--- src/rtl/shared_reg_arbiter_pkg.sv ---
// Shared types and helpers for the round-robin shared-register arbiter.
package shared_reg_arb_pkg;

    typedef enum logic {
        IDLE = 1'b0,
        OWN  = 1'b1
    } state_t;

    // Width of an index field able to name any of n entries (never zero).
    function automatic int unsigned idx_w(input int unsigned n);
        return (n > 1) ? $clog2(n) : 1;
    endfunction

    // Next round-robin index; wraps with an explicit compare so n need not be a power of 2.
    function automatic int unsigned rr_next(input int unsigned idx, input int unsigned n);
        return (idx == n - 1) ? 0 : idx + 1;
    endfunction

endpackage

--- src/rtl/shared_reg_arbiter_if.sv ---
// Requester-facing bus of the shared-register arbiter: requests and data in, grant and register state out.
interface shared_reg_arbiter_if #(
    parameter int WIDTH = 8,
    parameter int NREQ  = 4
);
    localparam int IW = shared_reg_arb_pkg::idx_w(NREQ);

    logic [NREQ-1:0]       req;
    logic [NREQ*WIDTH-1:0] wdata;
    logic [NREQ-1:0]       gnt;
    logic [IW-1:0]         owner;
    logic                  busy;
    logic [WIDTH-1:0]      q;
    logic                  q_valid;

    modport master (
        output req, wdata,
        input  gnt, owner, busy, q, q_valid
    );

    modport slave (
        input  req, wdata,
        output gnt, owner, busy, q, q_valid
    );

endinterface

--- src/rtl/shared_reg_arbiter_flopenr.sv ---
// Enabled register with asynchronous active-high reset.
module flopenr #(
    parameter int WIDTH = 8
) (
    input  logic             clk,
    input  logic             reset,
    input  logic             en,
    input  logic [WIDTH-1:0] d,
    output logic [WIDTH-1:0] q
);

    // NOTE: sequential state is assigned with <= so every flop samples pre-edge values.
    always_ff @(posedge clk or posedge reset) begin
        if (reset)   q <= '0;
        else if (en) q <= d;
    end

endmodule

--- src/rtl/shared_reg_arbiter.sv ---
// Round-robin arbiter granting NREQ requesters bounded tenures on one shared flopenr.
module shared_reg_arbiter
    import shared_reg_arb_pkg::*;
#(
    parameter int WIDTH    = 8,
    parameter int NREQ     = 4,
    parameter int MAX_HOLD = 4
) (
    input logic                clk,
    input logic                reset,
    shared_reg_arbiter_if.slave bus
);

    localparam int IW = idx_w(NREQ);
    localparam int HW = idx_w(MAX_HOLD);
    localparam logic [HW-1:0] HOLD_LAST = HW'(MAX_HOLD - 1);

    state_t          state, state_d;
    logic [NREQ-1:0] gnt, gnt_d;
    logic [IW-1:0]   owner, owner_d;
    logic [IW-1:0]   ptr, ptr_d;
    logic [HW-1:0]   hold_cnt, hold_d;
    logic [IW-1:0]   winner;
    logic            found;
    logic            req_own;
    logic [WIDTH-1:0] d_own;
    logic [WIDTH-1:0] q;
    logic            q_valid;
    logic            en;

    function automatic logic [IW-1:0] wrap_add(input logic [IW-1:0] base, input int unsigned off);
        int unsigned s;
        s = 32'(base) + off;
        return IW'((s >= 32'(NREQ)) ? s - 32'(NREQ) : s);
    endfunction

    // NOTE: every combinational output gets a default first so no path can infer a latch.
    always_comb begin
        req_own = 1'b0;
        d_own   = '0;
        for (int i = 0; i < NREQ; i++) begin
            if (owner == IW'(i)) begin
                req_own = bus.req[i];
                d_own   = bus.wdata[i*WIDTH +: WIDTH];
            end
        end
    end

    // First requester at or after ptr, wrapping; lowest offset wins.
    always_comb begin
        winner = ptr;
        found  = 1'b0;
        for (int i = 0; i < NREQ; i++) begin
            if (!found && bus.req[wrap_add(ptr, i)]) begin
                winner = wrap_add(ptr, i);
                found  = 1'b1;
            end
        end
    end

    always_comb begin
        state_d = state;
        gnt_d   = gnt;
        owner_d = owner;
        ptr_d   = ptr;
        hold_d  = hold_cnt;
        en      = 1'b0;
        case (state)
            IDLE: begin
                if (|bus.req) begin
                    state_d = OWN;
                    owner_d = winner;
                    hold_d  = '0;
                    for (int i = 0; i < NREQ; i++) gnt_d[i] = (winner == IW'(i));
                end
            end
            OWN: begin
                en = req_own;
                if (req_own && hold_cnt != HOLD_LAST) begin
                    hold_d = hold_cnt + HW'(1);
                end else begin
                    // Voluntary drop or final permitted write: hand the pointer to the next requester.
                    state_d = IDLE;
                    gnt_d   = '0;
                    ptr_d   = IW'(rr_next(32'(owner), NREQ));
                end
            end
            default: state_d = IDLE;
        endcase
    end

    always_ff @(posedge clk or negedge reset) begin
        if (!reset) begin
            state    <= IDLE;
            gnt      <= '0;
            owner    <= '0;
            ptr      <= '0;
            hold_cnt <= '0;
        end else begin
            state    <= state_d;
            gnt      <= gnt_d;
            owner    <= owner_d;
            ptr      <= ptr_d;
            hold_cnt <= hold_d;
        end
    end

    always_ff @(posedge clk or negedge reset) begin
        if (!reset)  q_valid <= 1'b0;
        else if (en) q_valid <= 1'b1;
    end

    flopenr #(.WIDTH(WIDTH)) u_q (
        .clk   (clk),
        .reset (~reset),
        .en    (en),
        .d     (d_own),
        .q     (q)
    );

    assign bus.gnt     = gnt;
    assign bus.owner   = owner;
    assign bus.busy    = (state == OWN);
    assign bus.q       = q;
    assign bus.q_valid = q_valid;

endmodule

--- src/flat_wrapper.sv ---
// flat-port wrapper written by rule: the top's interface ports become plain ports
module shared_reg_arbiter_flat import shared_reg_arb_pkg::*;
#(
    parameter int WIDTH    = 8,
    parameter int NREQ     = 4,
    parameter int MAX_HOLD = 4
)
  (clk, reset, bus_req, bus_wdata, bus_gnt, bus_owner, bus_busy, bus_q, bus_q_valid);
  shared_reg_arbiter_if #(.WIDTH(WIDTH), .NREQ(NREQ)) bus_i ();
  input logic clk;
  input logic reset;
  input wire logic [$bits(bus_i.req)-1:0] bus_req;
  input wire logic [$bits(bus_i.wdata)-1:0] bus_wdata;
  output wire logic [$bits(bus_i.gnt)-1:0] bus_gnt;
  output wire logic [$bits(bus_i.owner)-1:0] bus_owner;
  output wire logic [$bits(bus_i.busy)-1:0] bus_busy;
  output wire logic [$bits(bus_i.q)-1:0] bus_q;
  output wire logic [$bits(bus_i.q_valid)-1:0] bus_q_valid;
  assign bus_i.req = bus_req;
  assign bus_i.wdata = bus_wdata;
  assign bus_gnt = bus_i.gnt;
  assign bus_owner = bus_i.owner;
  assign bus_busy = bus_i.busy;
  assign bus_q = bus_i.q;
  assign bus_q_valid = bus_i.q_valid;
  shared_reg_arbiter #(.WIDTH(WIDTH), .NREQ(NREQ), .MAX_HOLD(MAX_HOLD)) u_core (.clk(clk), .reset(reset), .bus(bus_i));
endmodule
--- config.mk ---
export PLATFORM = asap7
export DESIGN_NAME = shared_reg_arbiter_flat
export DESIGN_NICKNAME = d
export VERILOG_FILES = /design/src/rtl/shared_reg_arbiter_pkg.sv /design/src/rtl/shared_reg_arbiter_if.sv /design/src/rtl/shared_reg_arbiter_flopenr.sv /design/src/rtl/shared_reg_arbiter.sv /design/src/flat_wrapper.sv
export SDC_FILE = /design/constraint.sdc
export NUM_CORES = 1
export LEC_CHECK = 0
export BUFFER_PORTS_ARGS = -buffer_cell BUFx2_ASAP7_75t_R
export CAP_MARGIN = 0
export CORE_ASPECT_RATIO = 0.75
export CORE_MARGIN = 1
export CORE_UTILIZATION = 51
export CORNER = BC
export DETAILED_ROUTE_END_ITERATION = 10
export PLACE_DENSITY = 0.93
export SLEW_MARGIN = 20
export SYNTH_ARGS = -nofsm -noshare
export SYNTH_HDL_FRONTEND = slang
export SYNTH_SLANG_ARGS = --single-unit
--- constraint.sdc ---
# times in ps, capacitances in fF
create_clock -name clk -period 270 [get_ports clk]
set_clock_uncertainty 10 [all_clocks]
set_input_delay 54 -clock clk [delete_from_list [all_inputs] [get_ports clk]]
set_output_delay 54 -clock clk [all_outputs]
set_load 3 [all_outputs]
==> results of run 1 <==
[stage by stage]
stage	hold slack (ps)	power [uW]	instances	utilization [%]	worst slack, ps
2_1_floorplan	26.0	650	179	-	75.4
3_3_place_gp	27.9	727	267	69.1	54.0
3_5_place_dp	27.7	733	267	69.1	50.6
4_1_cts	15.3	777	270	69.7	51.6
5_1_grt	13.7	806	270	69.7	44.9
6_report	14.3	775	270	69.7	51.5
[synth_stat cells (2+ instances only)]
cell type	instances
AO21x1	5
AO22x1	3
BUFx2	5
BUFx6f	2
DFFASRHQNx1	20
INVx1	39
NAND2x1	24
NOR2x1	2
OA211x2	19
OA21x2	5
OAI21x1	12
OAI22x1	4
OR2x2	3
OR3x1	9
[power groups by stage]
stage                     clock network [uW]  logic, uW  registers, uW
after CTS                               46.7        489            241
after global routing                    50.3        510            246
final                                   46.7        486            242
after detailed placement                   0        488            245
after global placement                     0        483            244
after floorplan                            0        417            232
[per-layer routing]
metal	global-route usage, %	vias up
M1	-	648
M2	16.0	829
M3	15.6	126
M4	3.84	34
M5	2.25	0
M6	0	0
M7	0	-
[worst max-delay path by stage]
stage	startpoint	endpoint	slack [ps]	cells after the start
floorplan	u_core.bus.owner[1]	u_core.u_q.q[0]	75	7
global placement	bus_req[3]	u_core.hold_cnt[0]	54	6
detailed placement	bus_req[3]	u_core.hold_cnt[0]	51	6
CTS	u_core.bus.owner[1]	bus_owner[1]	52	3
global route	u_core.bus.owner[1]	bus_owner[1]	45	3
finish	u_core.bus.owner[1]	bus_owner[1]	51	3
[worst register-to-register path, stage by stage (launching register included)]
cell         delay (ps)
DFFASRHQNx1          60
INVx1                13
OA211x2              31
OR3x2                41
INVx2                29
AO21x1               19
[cells in the final DEF, fill, tap and decap left out]
cell type     n
AO21x1        5
OR4x1         1
NOR2x1        2
OA211x2      19
OR3x2         1
OR2x2         3
OA31x2        1
OAI22x1       4
XNOR2x2       1
BUFx2        56
INVx2         1
DFFASRHQNx1  20
OR3x1         9
BUFx3         4
AO22x1        3
OA21x2        5
AO222x2       1
TIEHIx1      20
AND2x2        1
NAND2x1      24
INVx1        39
OAI21x1      12
[final cells by class]
class / instances / area (um^2) / area share (%)
repair buffers: 57 / 4.21 / 16.5
well taps: 38 / 1.11 / 4.35
multi-input cells: 92 / 9.71 / 38.1
flip-flops and latches: 20 / 7.58 / 29.8
tie cells: 20 / 0.875 / 3.43
inverters: 40 / 1.76 / 6.93
clock buffers: 3 / 0.219 / 0.859
[state kept, by name (all words and copies together) (netlist names)]
| name | flops |
|---|---|
| u_core.bus.q_valid | 1 |
| u_core.ptr | 2 |
| u_core.bus.gnt | 4 |
| u_core.u_q.q | 8 |
| u_core.bus.busy | 1 |
| u_core.hold_cnt | 2 |
| u_core.bus.owner | 2 |
[cell families after synthesis]
group	Yosys count
and+or+nand+nor	41
buffers and inverters	47
xor gates and xnor gates	1
DFF	20
AOI/OAI and AO/OA	50
other	1
==> impl_metrics.json, run 1 <==
{
  "outcome": "finished clean",
  "synth_comb_area_leader": "compound AO/OA/AOI/OAI gates",
  "ys_types": 22,
  "vias": 1637,
  "rr_endpoint": "u_core.hold_cnt[0]",
  "hold_class": "primary input to async pin",
  "crit_arrival_ps": 155,
  "reg2reg_from": "u_core.bus.owner[0]",
  "synth_area_leader_cell": "DFFASRHQNx1",
  "cp_max_fo": 13,
  "die_area_um2": 67.9,
  "seqPwrFrac_pct": 31.2,
  "final.setup.tns_ps": 0,
  "p_per_area_nw_per_um2": 30400,
  "placed_area_um2": 25.3,
  "wl_m2_um": 139,
  "antenna_cells": 0,
  "power.leakage_uw": 0.0120,
  "fin_nets": 272,
  "core_area_um2": 36.6,
  "critPathLaunchType": "flip-flop",
  "chipWidth_um": 9.19,
  "r2r_slack_ps": 55,
  "slowest_delay_ps": 59,
  "path_class": "flip-flop to output port",
  "place.gp.congestion": 0.510,
  "overflow": 0,
  "synth_top_area_share_pct": 38.4,
  "vdd_drop_max_mv": 8.68,
  "cts_setup_buffers": 0,
  "netSwitchingPower_uw": 344,
  "fmax_mhz": 4580,
  "clkPwrFrac_pct": 6.0,
  "synth-simple-area-share_pct": 18.3,
  "grt_pass1_vias": 1541,
  "syn-cell-area_um2": 19.8,
  "drive_gt1_share_pct": 40.1,
  "synth_cells": 160,
  "vias_per_cell": 6.06,
  "areaGrowthSynthToFinish_pct": 28.9,
  "final-hold-violation-count": 0,
  "cts_resized": 0,
  "drt_first_iter_violations": 82,
  "synthArstFlopShare_pct": 100,
  "ys.warnings.count": 1,
  "grt_max_degree": 22,
  "r2r_cells": 5,
  "wl_m4_um": 46,
  "seq_area_frac_synth_pct": 38.4,
  "m3_length_um": 179,
  "wire_per_inst_um": 1.43,
  "path_cells": "BUFx3 -> INVx1 -> BUFx2",
  "hpwl_um": 325,
  "period_share_pct": 80.9,
  "power_frac_comb_pct": 62.8,
  "top_layer_used": "M5",
  "cts_buffers": 3,
  "p_int_uw": 430,
  "cts_buffer_depth": 2,
  "synth_area_leaders": "DFFASRHQNx1 (38%), OA211x2 (11%), NAND2x1 (11%)",
  "ys_seq_elements": 20,
  "cp_top_family": "buffers and inverters",
  "synth_compound_area_share_pct": 30.0,
  "slew-limit-headroom_pct": 80.7,
  "crit_required_ps": 206,
  "dr.pass1.iters": 2,
  "crit_path_end_kind": "output port",
  "crit_buf_inv": 3,
  "initial_utilization_pct": 54.0,
  "synth_fa_ha_area_share_pct": 0,
  "pin_count": 54,
  "clk_pin_slew_ps": 23,
  "slew_violations": 0,
  "rsz0062_at_grt": "no",
  "final_antenna_net_count": 0,
  "design_area_um2": 25.5,
  "fillers": 224,
  "synth-xor-area-share_pct": 0.812,
  "rows": 19,
  "final-setup-viol-count": 0,
  "h-tree-depth": 1,
  "die_h_um": 7.39,
  "cts_sinks": 20,
  "port_buffers": 53,
  "root_buffer": "BUFx2",
  "critPathSlowestCell": "DFFASRHQNx1",
  "grt_usage_pct": 7.70,
  "clkLatencyLatePin_ps": 33,
  "yosys_most_used_dff": "DFFASRHQNx1",
  "syn_avg_cell_area_um2": 0.123,
  "drc": 0,
  "min_period_ps": 219,
  "cts_tree": "done",
  "switching_share_pct": 44.5,
  "cap_violations": 0,
  "grt_pass1_wl_um": 662,
  "worst_pin_slew_ps": 61.8,
  "wl_um": 387,
  "ctsHoldBuffers": 0
}
Power figures use the tool's default switching activity.
==> inputs of run 2 (changes only) <==
--- a/config.mk
+++ b/config.mk
@@ -5,14 +5,15 @@
 export SDC_FILE = /design/constraint.sdc
 export NUM_CORES = 1
 export LEC_CHECK = 0
+export ABC_AREA = 1
 export BUFFER_PORTS_ARGS = -buffer_cell BUFx2_ASAP7_75t_R
 export CAP_MARGIN = 0
 export CORE_ASPECT_RATIO = 0.75
 export CORE_MARGIN = 1
-export CORE_UTILIZATION = 51
+export CORE_UTILIZATION = 49
 export CORNER = BC
 export DETAILED_ROUTE_END_ITERATION = 10
-export PLACE_DENSITY = 0.93
+export PLACE_DENSITY = 0.9
 export SLEW_MARGIN = 20
 export SYNTH_ARGS = -nofsm -noshare
 export SYNTH_HDL_FRONTEND = slang
==> constraint.sdc (replaced) <==
# times in ps, capacitances in fF
create_clock -name clk -period 177 [get_ports clk]
set_clock_uncertainty 10 [all_clocks]
set_input_delay 35.4 -clock clk [delete_from_list [all_inputs] [get_ports clk]]
set_output_delay 35.4 -clock clk [all_outputs]
set_load 3 [all_outputs]
==> run 2 against run 1 <==
  * The flow now finishes with violations (negative setup slack)
  * Flip-flop and latch count is the same
  * Register-to-register slack lost 110 ps
  * Largest cell class unchanged
  * Combinational power grew to 4.1 times the previous value
  * Global-route usage up 1.4 points
  * Power grew to 3.1 times the previous value
==> impl_metrics.json, run 2 <==
{
  "worst_hold_slack_ps": 4.22,
  "synth_area_leader_cell": "DFFASRHQNx1",
  "synth-xor-area-share_pct": 1.27,
  "synth_area_leaders": "DFFASRHQNx1 (29%), OAI21x1 (9.7%), NOR2x1 (8.3%)",
  "fillers": 250,
  "violations": "negative setup slack",
  "cts_buffer_depth": 2,
  "use_m3_pct": 18.9,
  "min_period_ps": 233,
  "grtUsagem2_pct": 19.4,
  "regMostFlops": "u_core.u_q.q",
  "overflow": 0,
  "core_area_um2": 52.3,
  "largest_register_ffs": 8,
  "multi_input_area_um2": 16.8,
  "period_share_pct": 132,
  "grt_pass1_vias": 2255,
  "placed_area_um2": 35.5,
  "pin_count": 54,
  "cts_sinks": 20,
  "dr.pass1.iters": 3,
  "synthArstFlopShare_pct": 100,
  "final_antenna_net_count": 0,
  "final-setup-viol-count": 22,
  "synth_commonest_cells": "INVx1 (28), NOR2x1 (25), OAI21x1 (22)",
  "h-tree-depth": 1,
  "port_buffers": 53,
  "cp_max_fo": 8,
  "syn_avg_cell_area_um2": 0.129,
  "synth_comb_area_leader": "compound AO/OA/AOI/OAI gates",
  "root_buffer": "BUFx2",
  "pre_cts_slack_ps": -47.0,
  "slew_violations": 0,
  "final-hold-violation-count": 0,
  "cap_violations": 0,
  "die_area_um2": 87.5,
  "antenna_cells": 0,
  "place.gp.congestion": 0.508,
  "synth_cells": 204,
  "rows": 23,
  "grt_max_degree": 21,
  "vdd_drop_max_mv": 22.9,
  "wl_um": 689,
  "drt_first_iter_violations": 31,
  "initial_utilization_pct": 50.4,
  "worst_pin_slew_ps": 66.6,
  "path_class": "flip-flop to flip-flop",
  "ys.warnings.count": 1,
  "final_common_cell": "BUFx2",
  "chipWidth_um": 10.5,
  "synth_most_common_cell": "INVx1",
  "fin_nets": 368,
  "hold_class": "primary input to async pin",
  "clk_pin_slew_ps": 28,
  "synth-simple-area-share_pct": 30.1,
  "grt_usage_pct": 9.08,
  "vias_per_cell": 6.30,
  "design_area_um2": 38.3,
  "yosys_most_used_dff": "DFFASRHQNx1",
  "clkLatencyLatePin_ps": 36,
  "drc": 0,
  "stdcell_count": 375,
  "areaGrowthSynthToFinish_pct": 45.2,
  "crit_required_ps": 190,
  "placed_cells": 355,
  "synth_top_area_share_pct": 28.7,
  "grtUsagem4_pct": 2.95,
  "regArea_um2": 7.58,
  "p_total_uw": 2380,
  "cts_tree": "done",
  "setup_ws_ps": -56.3,
  "crit_arrival_ps": 247,
  "synth_fa_ha_area_share_pct": 0,
  "outcome": "complete, but fails checks",
  "final_cell_mix": "BUFx2 (54), BUFx3 (40), INVx1 (25), OAI21x1 (22)",
  "cts_buffers": 3,
  "largestRegisters": "u_core.u_q.q: 8 flops, u_core.bus.gnt: 4 flops",
  "ys_types": 30,
  "grt_pass1_wl_um": 1010,
  "die_h_um": 8.35,
  "critPathLaunchType": "flip-flop",
  "top_usage_layer": "M2",
  "syn-cell-area_um2": 26.4,
  "seq_area_frac_synth_pct": 28.7,
  "power.leakage_uw": 0.0211,
  "wire_per_inst_um": 1.84,
  "rsz0062_at_grt": "yes",
  "vias": 2361,
  "crit_path_end_kind": "flip-flop",
  "ys_seq_elements": 20,
  "p_per_area_nw_per_um2": 62100,
  "hpwl_um": 506,
  "drive_gt1_share_pct": 47.7,
  "synth_compound_area_share_pct": 30.2,
  "slew-limit-headroom_pct": 79.2,
  "fmax_mhz": 4290
}
-- run 2: cell types whose count changed after synthesis, sizes merged, moves of 4 or more --
cell	delta
NOR2	+30
OA211	-19
NOR3	+4
OA21	-4
OA22	+7
INV	-8
OR3	-10
AO21	+15
AO22	+7
OAI21	+10
AOI21	+8
NAND3	+6
-- run 2: metrics by stage --
| stage | utilization (%) | setup TNS (ps) |
|---|---|---|
| after floorplan | - | -655 |
| after global placement | 67.9 | -400 |
| after detailed placement | 67.9 | -411 |
| after CTS | 71.0 | -561 |
| after global routing | 73.2 | -772 |
| final | 73.2 | -661 |
-- run 2: what timing repair did --
action,4_1_cts,5_1_grt
setup buffers,8,9
hold buffers,1,0
gates resized for setup,20,10
hold endpoints to repair,20,0
endpoints found under the setup margin,22,23
cloned,0,0
pin swaps,12,10
-- run 2: worst max-delay path, cell delays in order, from the launching register on --
cell and delay (ps):
DFFASRHQNx1 50, BUFx6f 22, INVx8 8, NOR2x2 10
NOR2x2 13, NAND2x2 9, NAND2x2 12, NOR2x2 15
NAND2x1 15, OAI21x1 11, AOI21x1 16, OAI21x1 17
NAND2x2 9
-- run 2: power breakdown --
part	internal, uW	switching, uW
Sequential	270	54.5
Clock	26.4	58.5
Combinational	919	1050
-- run 2: cells by family (layout without fill, tap and decap cells) --
group / Yosys count / after routing
buffers and inverters: 38 / 144
AOI/OAI and AO/OA: 70 / 70
and+or+nand+nor: 73 / 73
DFF: 20 / 20
other: 1 / 20
xor gates and xnor gates: 2 / 2
-- run 2: routing by layer --
metal	wire (um)	share of wire, %	up-vias
M1	-	-	903
M2	213	31	1228
M3	349	51	189
M4	81	12	41
M5	45	6.5	0
M6	0	0	0
M7	0	0	-
-- run 2: worst paths after layout --
kind | from | endpoint | slack (ps) | cells past startpoint
max | u_core.ptr[0] | u_core.bus.gnt[3] | -56 | 12
min | reset | u_core.u_q.q[7] | 4 | 2
max reg2reg | u_core.ptr[0] | u_core.bus.gnt[3] | -56 | 12
min reg2reg | u_core.bus.q_valid | u_core.bus.q_valid | 29 | 1
max in group asynchronous | reset | u_core.bus.gnt[1] | 135 | 2
min in group clk | bus_wdata[29] | u_core.u_q.q[5] | 14 | 3
-- run 2: cell type report --
class / instances / share of cell area, %
clock buffer: 3 / 0.571
clock inverter: 1 / 0.190
inverter: 32 / 4.34
multi-input combinational: 145 / 44.0
sequential: 20 / 19.8
tap: 46 / 3.50
tie: 20 / 2.28
timing repair buffer: 108 / 25.3
==> inputs of run 3 (changes only) <==
--- a/config.mk
+++ b/config.mk
@@ -10,10 +10,11 @@
 export CAP_MARGIN = 0
 export CORE_ASPECT_RATIO = 0.75
 export CORE_MARGIN = 1
-export CORE_UTILIZATION = 49
+export CORE_UTILIZATION = 60
 export CORNER = BC
+export CTS_BUF_LIST = BUFx8_ASAP7_75t_R
 export DETAILED_ROUTE_END_ITERATION = 10
-export PLACE_DENSITY = 0.9
+export PLACE_DENSITY = 0.95
 export SLEW_MARGIN = 20
 export SYNTH_ARGS = -nofsm -noshare
 export SYNTH_HDL_FRONTEND = slang
==> constraint.sdc (replaced) <==
# times in ps, capacitances in fF
create_clock -name clk -period 270 [get_ports clk]
set_clock_uncertainty 10 [all_clocks]
set_input_delay 54 -clock clk [delete_from_list [all_inputs] [get_ports clk]]
set_output_delay 54 -clock clk [all_outputs]
set_load 3 [all_outputs]
==> run 3 against run 2 <==
  * The flow now finishes without violations
  * Worst setup slack better by 75 ps
  * Clock power up 21%
  * Register-to-register slack better by 75 ps
  * Utilization up 5.8 points
==> impl_metrics.json, run 3 (synthesized netlist as in run 2, its figures left out) <==
{
  "clk_pin_slew_ps": 11,
  "critPathLaunchType": "flip-flop",
  "slowest_delay_ps": 42,
  "cts_setup_buffers": 0,
  "power_frac_comb_pct": 73.9,
  "vdd_drop_max_mv": 13.0,
  "final_antenna_net_count": 0,
  "slew-limit-headroom_pct": 75.8,
  "rows": 20,
  "pre_cts_slack_ps": 25.2,
  "cts_sinks": 20,
  "wl_m2_um": 183,
  "vias": 2118,
  "grt_pass1_wl_um": 913,
  "crit_arrival_ps": 262,
  "root_buffer": "BUFx8",
  "path_class": "flip-flop to flip-flop",
  "wl_um": 551,
  "hpwl_um": 444,
  "wire_per_inst_um": 1.73,
  "overflow": 0,
  "worst_pin_slew_ps": 77.5,
  "ctsHoldBuffers": 0,
  "core_area_um2": 41.1,
  "setup_ws_ps": 18.9,
  "rsz0062_at_grt": "no",
  "die_h_um": 7.74,
  "final.setup.tns_ps": 0,
  "clkLatencyLatePin_ps": 34,
  "fmax_mhz": 3980,
  "power.leakage_uw": 0.0163,
  "final_cell_mix": "BUFx2 (53), INVx1 (28), NOR2x1 (25), OAI21x1 (22)",
  "final_common_cell": "BUFx2",
  "place.gp.congestion": 0.519,
  "largestRegisters": "u_core.u_q.q: 8 flops, u_core.bus.gnt: 4 flops",
  "crit_required_ps": 280,
  "largest_register_ffs": 8,
  "switching_share_pct": 52.4,
  "crit_buf_inv": 2,
  "cap_violations": 0,
  "crit_path_end_kind": "flip-flop",
  "chipWidth_um": 9.66,
  "slew_violations": 0,
  "antenna_cells": 0,
  "dr.pass1.iters": 4,
  "vias_per_cell": 6.64,
  "outcome": "finished clean",
  "areaGrowthSynthToFinish_pct": 23.2,
  "die_area_um2": 74.7,
  "critPathSlowestCell": "DFFASRHQNx1",
  "m3_length_um": 267,
  "cp_top_family": "simple AND/OR/NAND/NOR gates",
  "port_buffers": 53,
  "cts_buffer_depth": 2,
  "cts_resized": 0,
  "min_period_ps": 251,
  "regMostFlops": "u_core.u_q.q",
  "grt_pass1_vias": 2022,
  "wl_m4_um": 61,
  "hold_class": "primary input to async pin",
  "cp_max_fo": 19,
  "initial_utilization_pct": 64.1,
  "period_share_pct": 93.0,
  "cts_tree": "done",
  "drc": 0,
  "grt_max_degree": 21,
  "grt_usage_pct": 9.63,
  "h-tree-depth": 1,
  "drt_first_iter_violations": 33,
  "final-setup-viol-count": 0,
  "seqPwrFrac_pct": 17.9,
  "path_cells": "BUFx6f -> INVx8 -> NOR2x2 -> NOR2x2 -> NAND2x2 -> NAND2x2 -> NOR2x2 -> NAND2x1 -> NAND2x1 -> AOI21x1 -> OAI21x1 -> NAND2x2",
  "p_int_uw": 597,
  "drive_gt1_share_pct": 33.7,
  "fin_nets": 318,
  "final-hold-violation-count": 0,
  "p_per_area_nw_per_um2": 38600,
  "pin_count": 54,
  "netSwitchingPower_uw": 657,
  "clkPwrFrac_pct": 8.2,
  "cts_buffers": 3
}
[run 3: per-layer routing]
| metal | global-route usage [%] | vias to the layer above | share of wire [%] |
|---|---|---|---|
| M1 | - | 803 | - |
| M2 | 21.8 | 1113 | 33 |
| M3 | 19.1 | 157 | 48 |
| M4 | 3.23 | 45 | 11 |
| M5 | 3.00 | 0 | 7.1 |
| M6 | 0 | 0 | 0 |
| M7 | 0 | - | 0 |
[run 3: cell type report]
| class | count | area (um^2) |
|---|---|---|
| fill | 183 | 8.63 |
| timing repair buffer | 58 | 4.36 |
| clock buffer | 4 | 0.700 |
| tie | 20 | 0.875 |
| tap | 40 | 1.17 |
| inverter | 32 | 1.56 |
| multi-input combinational | 145 | 16.2 |
| sequential | 20 | 7.58 |
[run 3: metrics by stage]
step | std cells | hold slack (ps) | area (um^2) | utilization, % | total power (uW)
6_report | 319 | 17.1 | 32.5 | 79.0 | 1250
5_1_grt | 319 | 18.1 | 32.5 | 79.0 | 1300
4_1_cts | 319 | 18.9 | 32.5 | 79.0 | 1250
3_5_place_dp | 315 | 27.2 | 31.8 | 77.3 | 1150
3_3_place_gp | 315 | 27.6 | 31.8 | 77.3 | 1130
2_1_floorplan | 223 | 26.0 | 27.2 | - | 1050
[run 3: power by group through the flow]
stage | Sequential, uW | Clock, uW | Combinational (uW)
after CTS | 224 | 103 | 926
after floorplan | 214 | 0 | 836
after global routing | 227 | 106 | 966
after global placement | 224 | 0 | 908
final | 224 | 103 | 927
after detailed placement | 226 | 0 | 920
[run 3: worst paths after layout]
path | start | to | slack (ps) | cells after the start
max in group asynchronous | reset | u_core.ptr[1] | 217 | 1
min in group clk | u_core.bus.q_valid | u_core.bus.q_valid | 27 | 1
max | u_core.ptr[0] | u_core.bus.gnt[3] | 19 | 12
min | reset | u_core.u_q.q[6] | 17 | 1
max reg2reg | u_core.ptr[0] | u_core.bus.gnt[3] | 19 | 12
min reg2reg | u_core.bus.q_valid | u_core.bus.q_valid | 27 | 1
[run 3: worst register-to-register path, stage by stage, from the launching register on]
cell and delay, ps:
DFFASRHQNx1 42, BUFx6f 23, INVx8 27, NOR2x2 14, NOR2x2 14, NAND2x2 9, NAND2x2 15, NOR2x2 18
NAND2x1 13, NAND2x1 12, AOI21x1 19, OAI21x1 13, NAND2x2 9
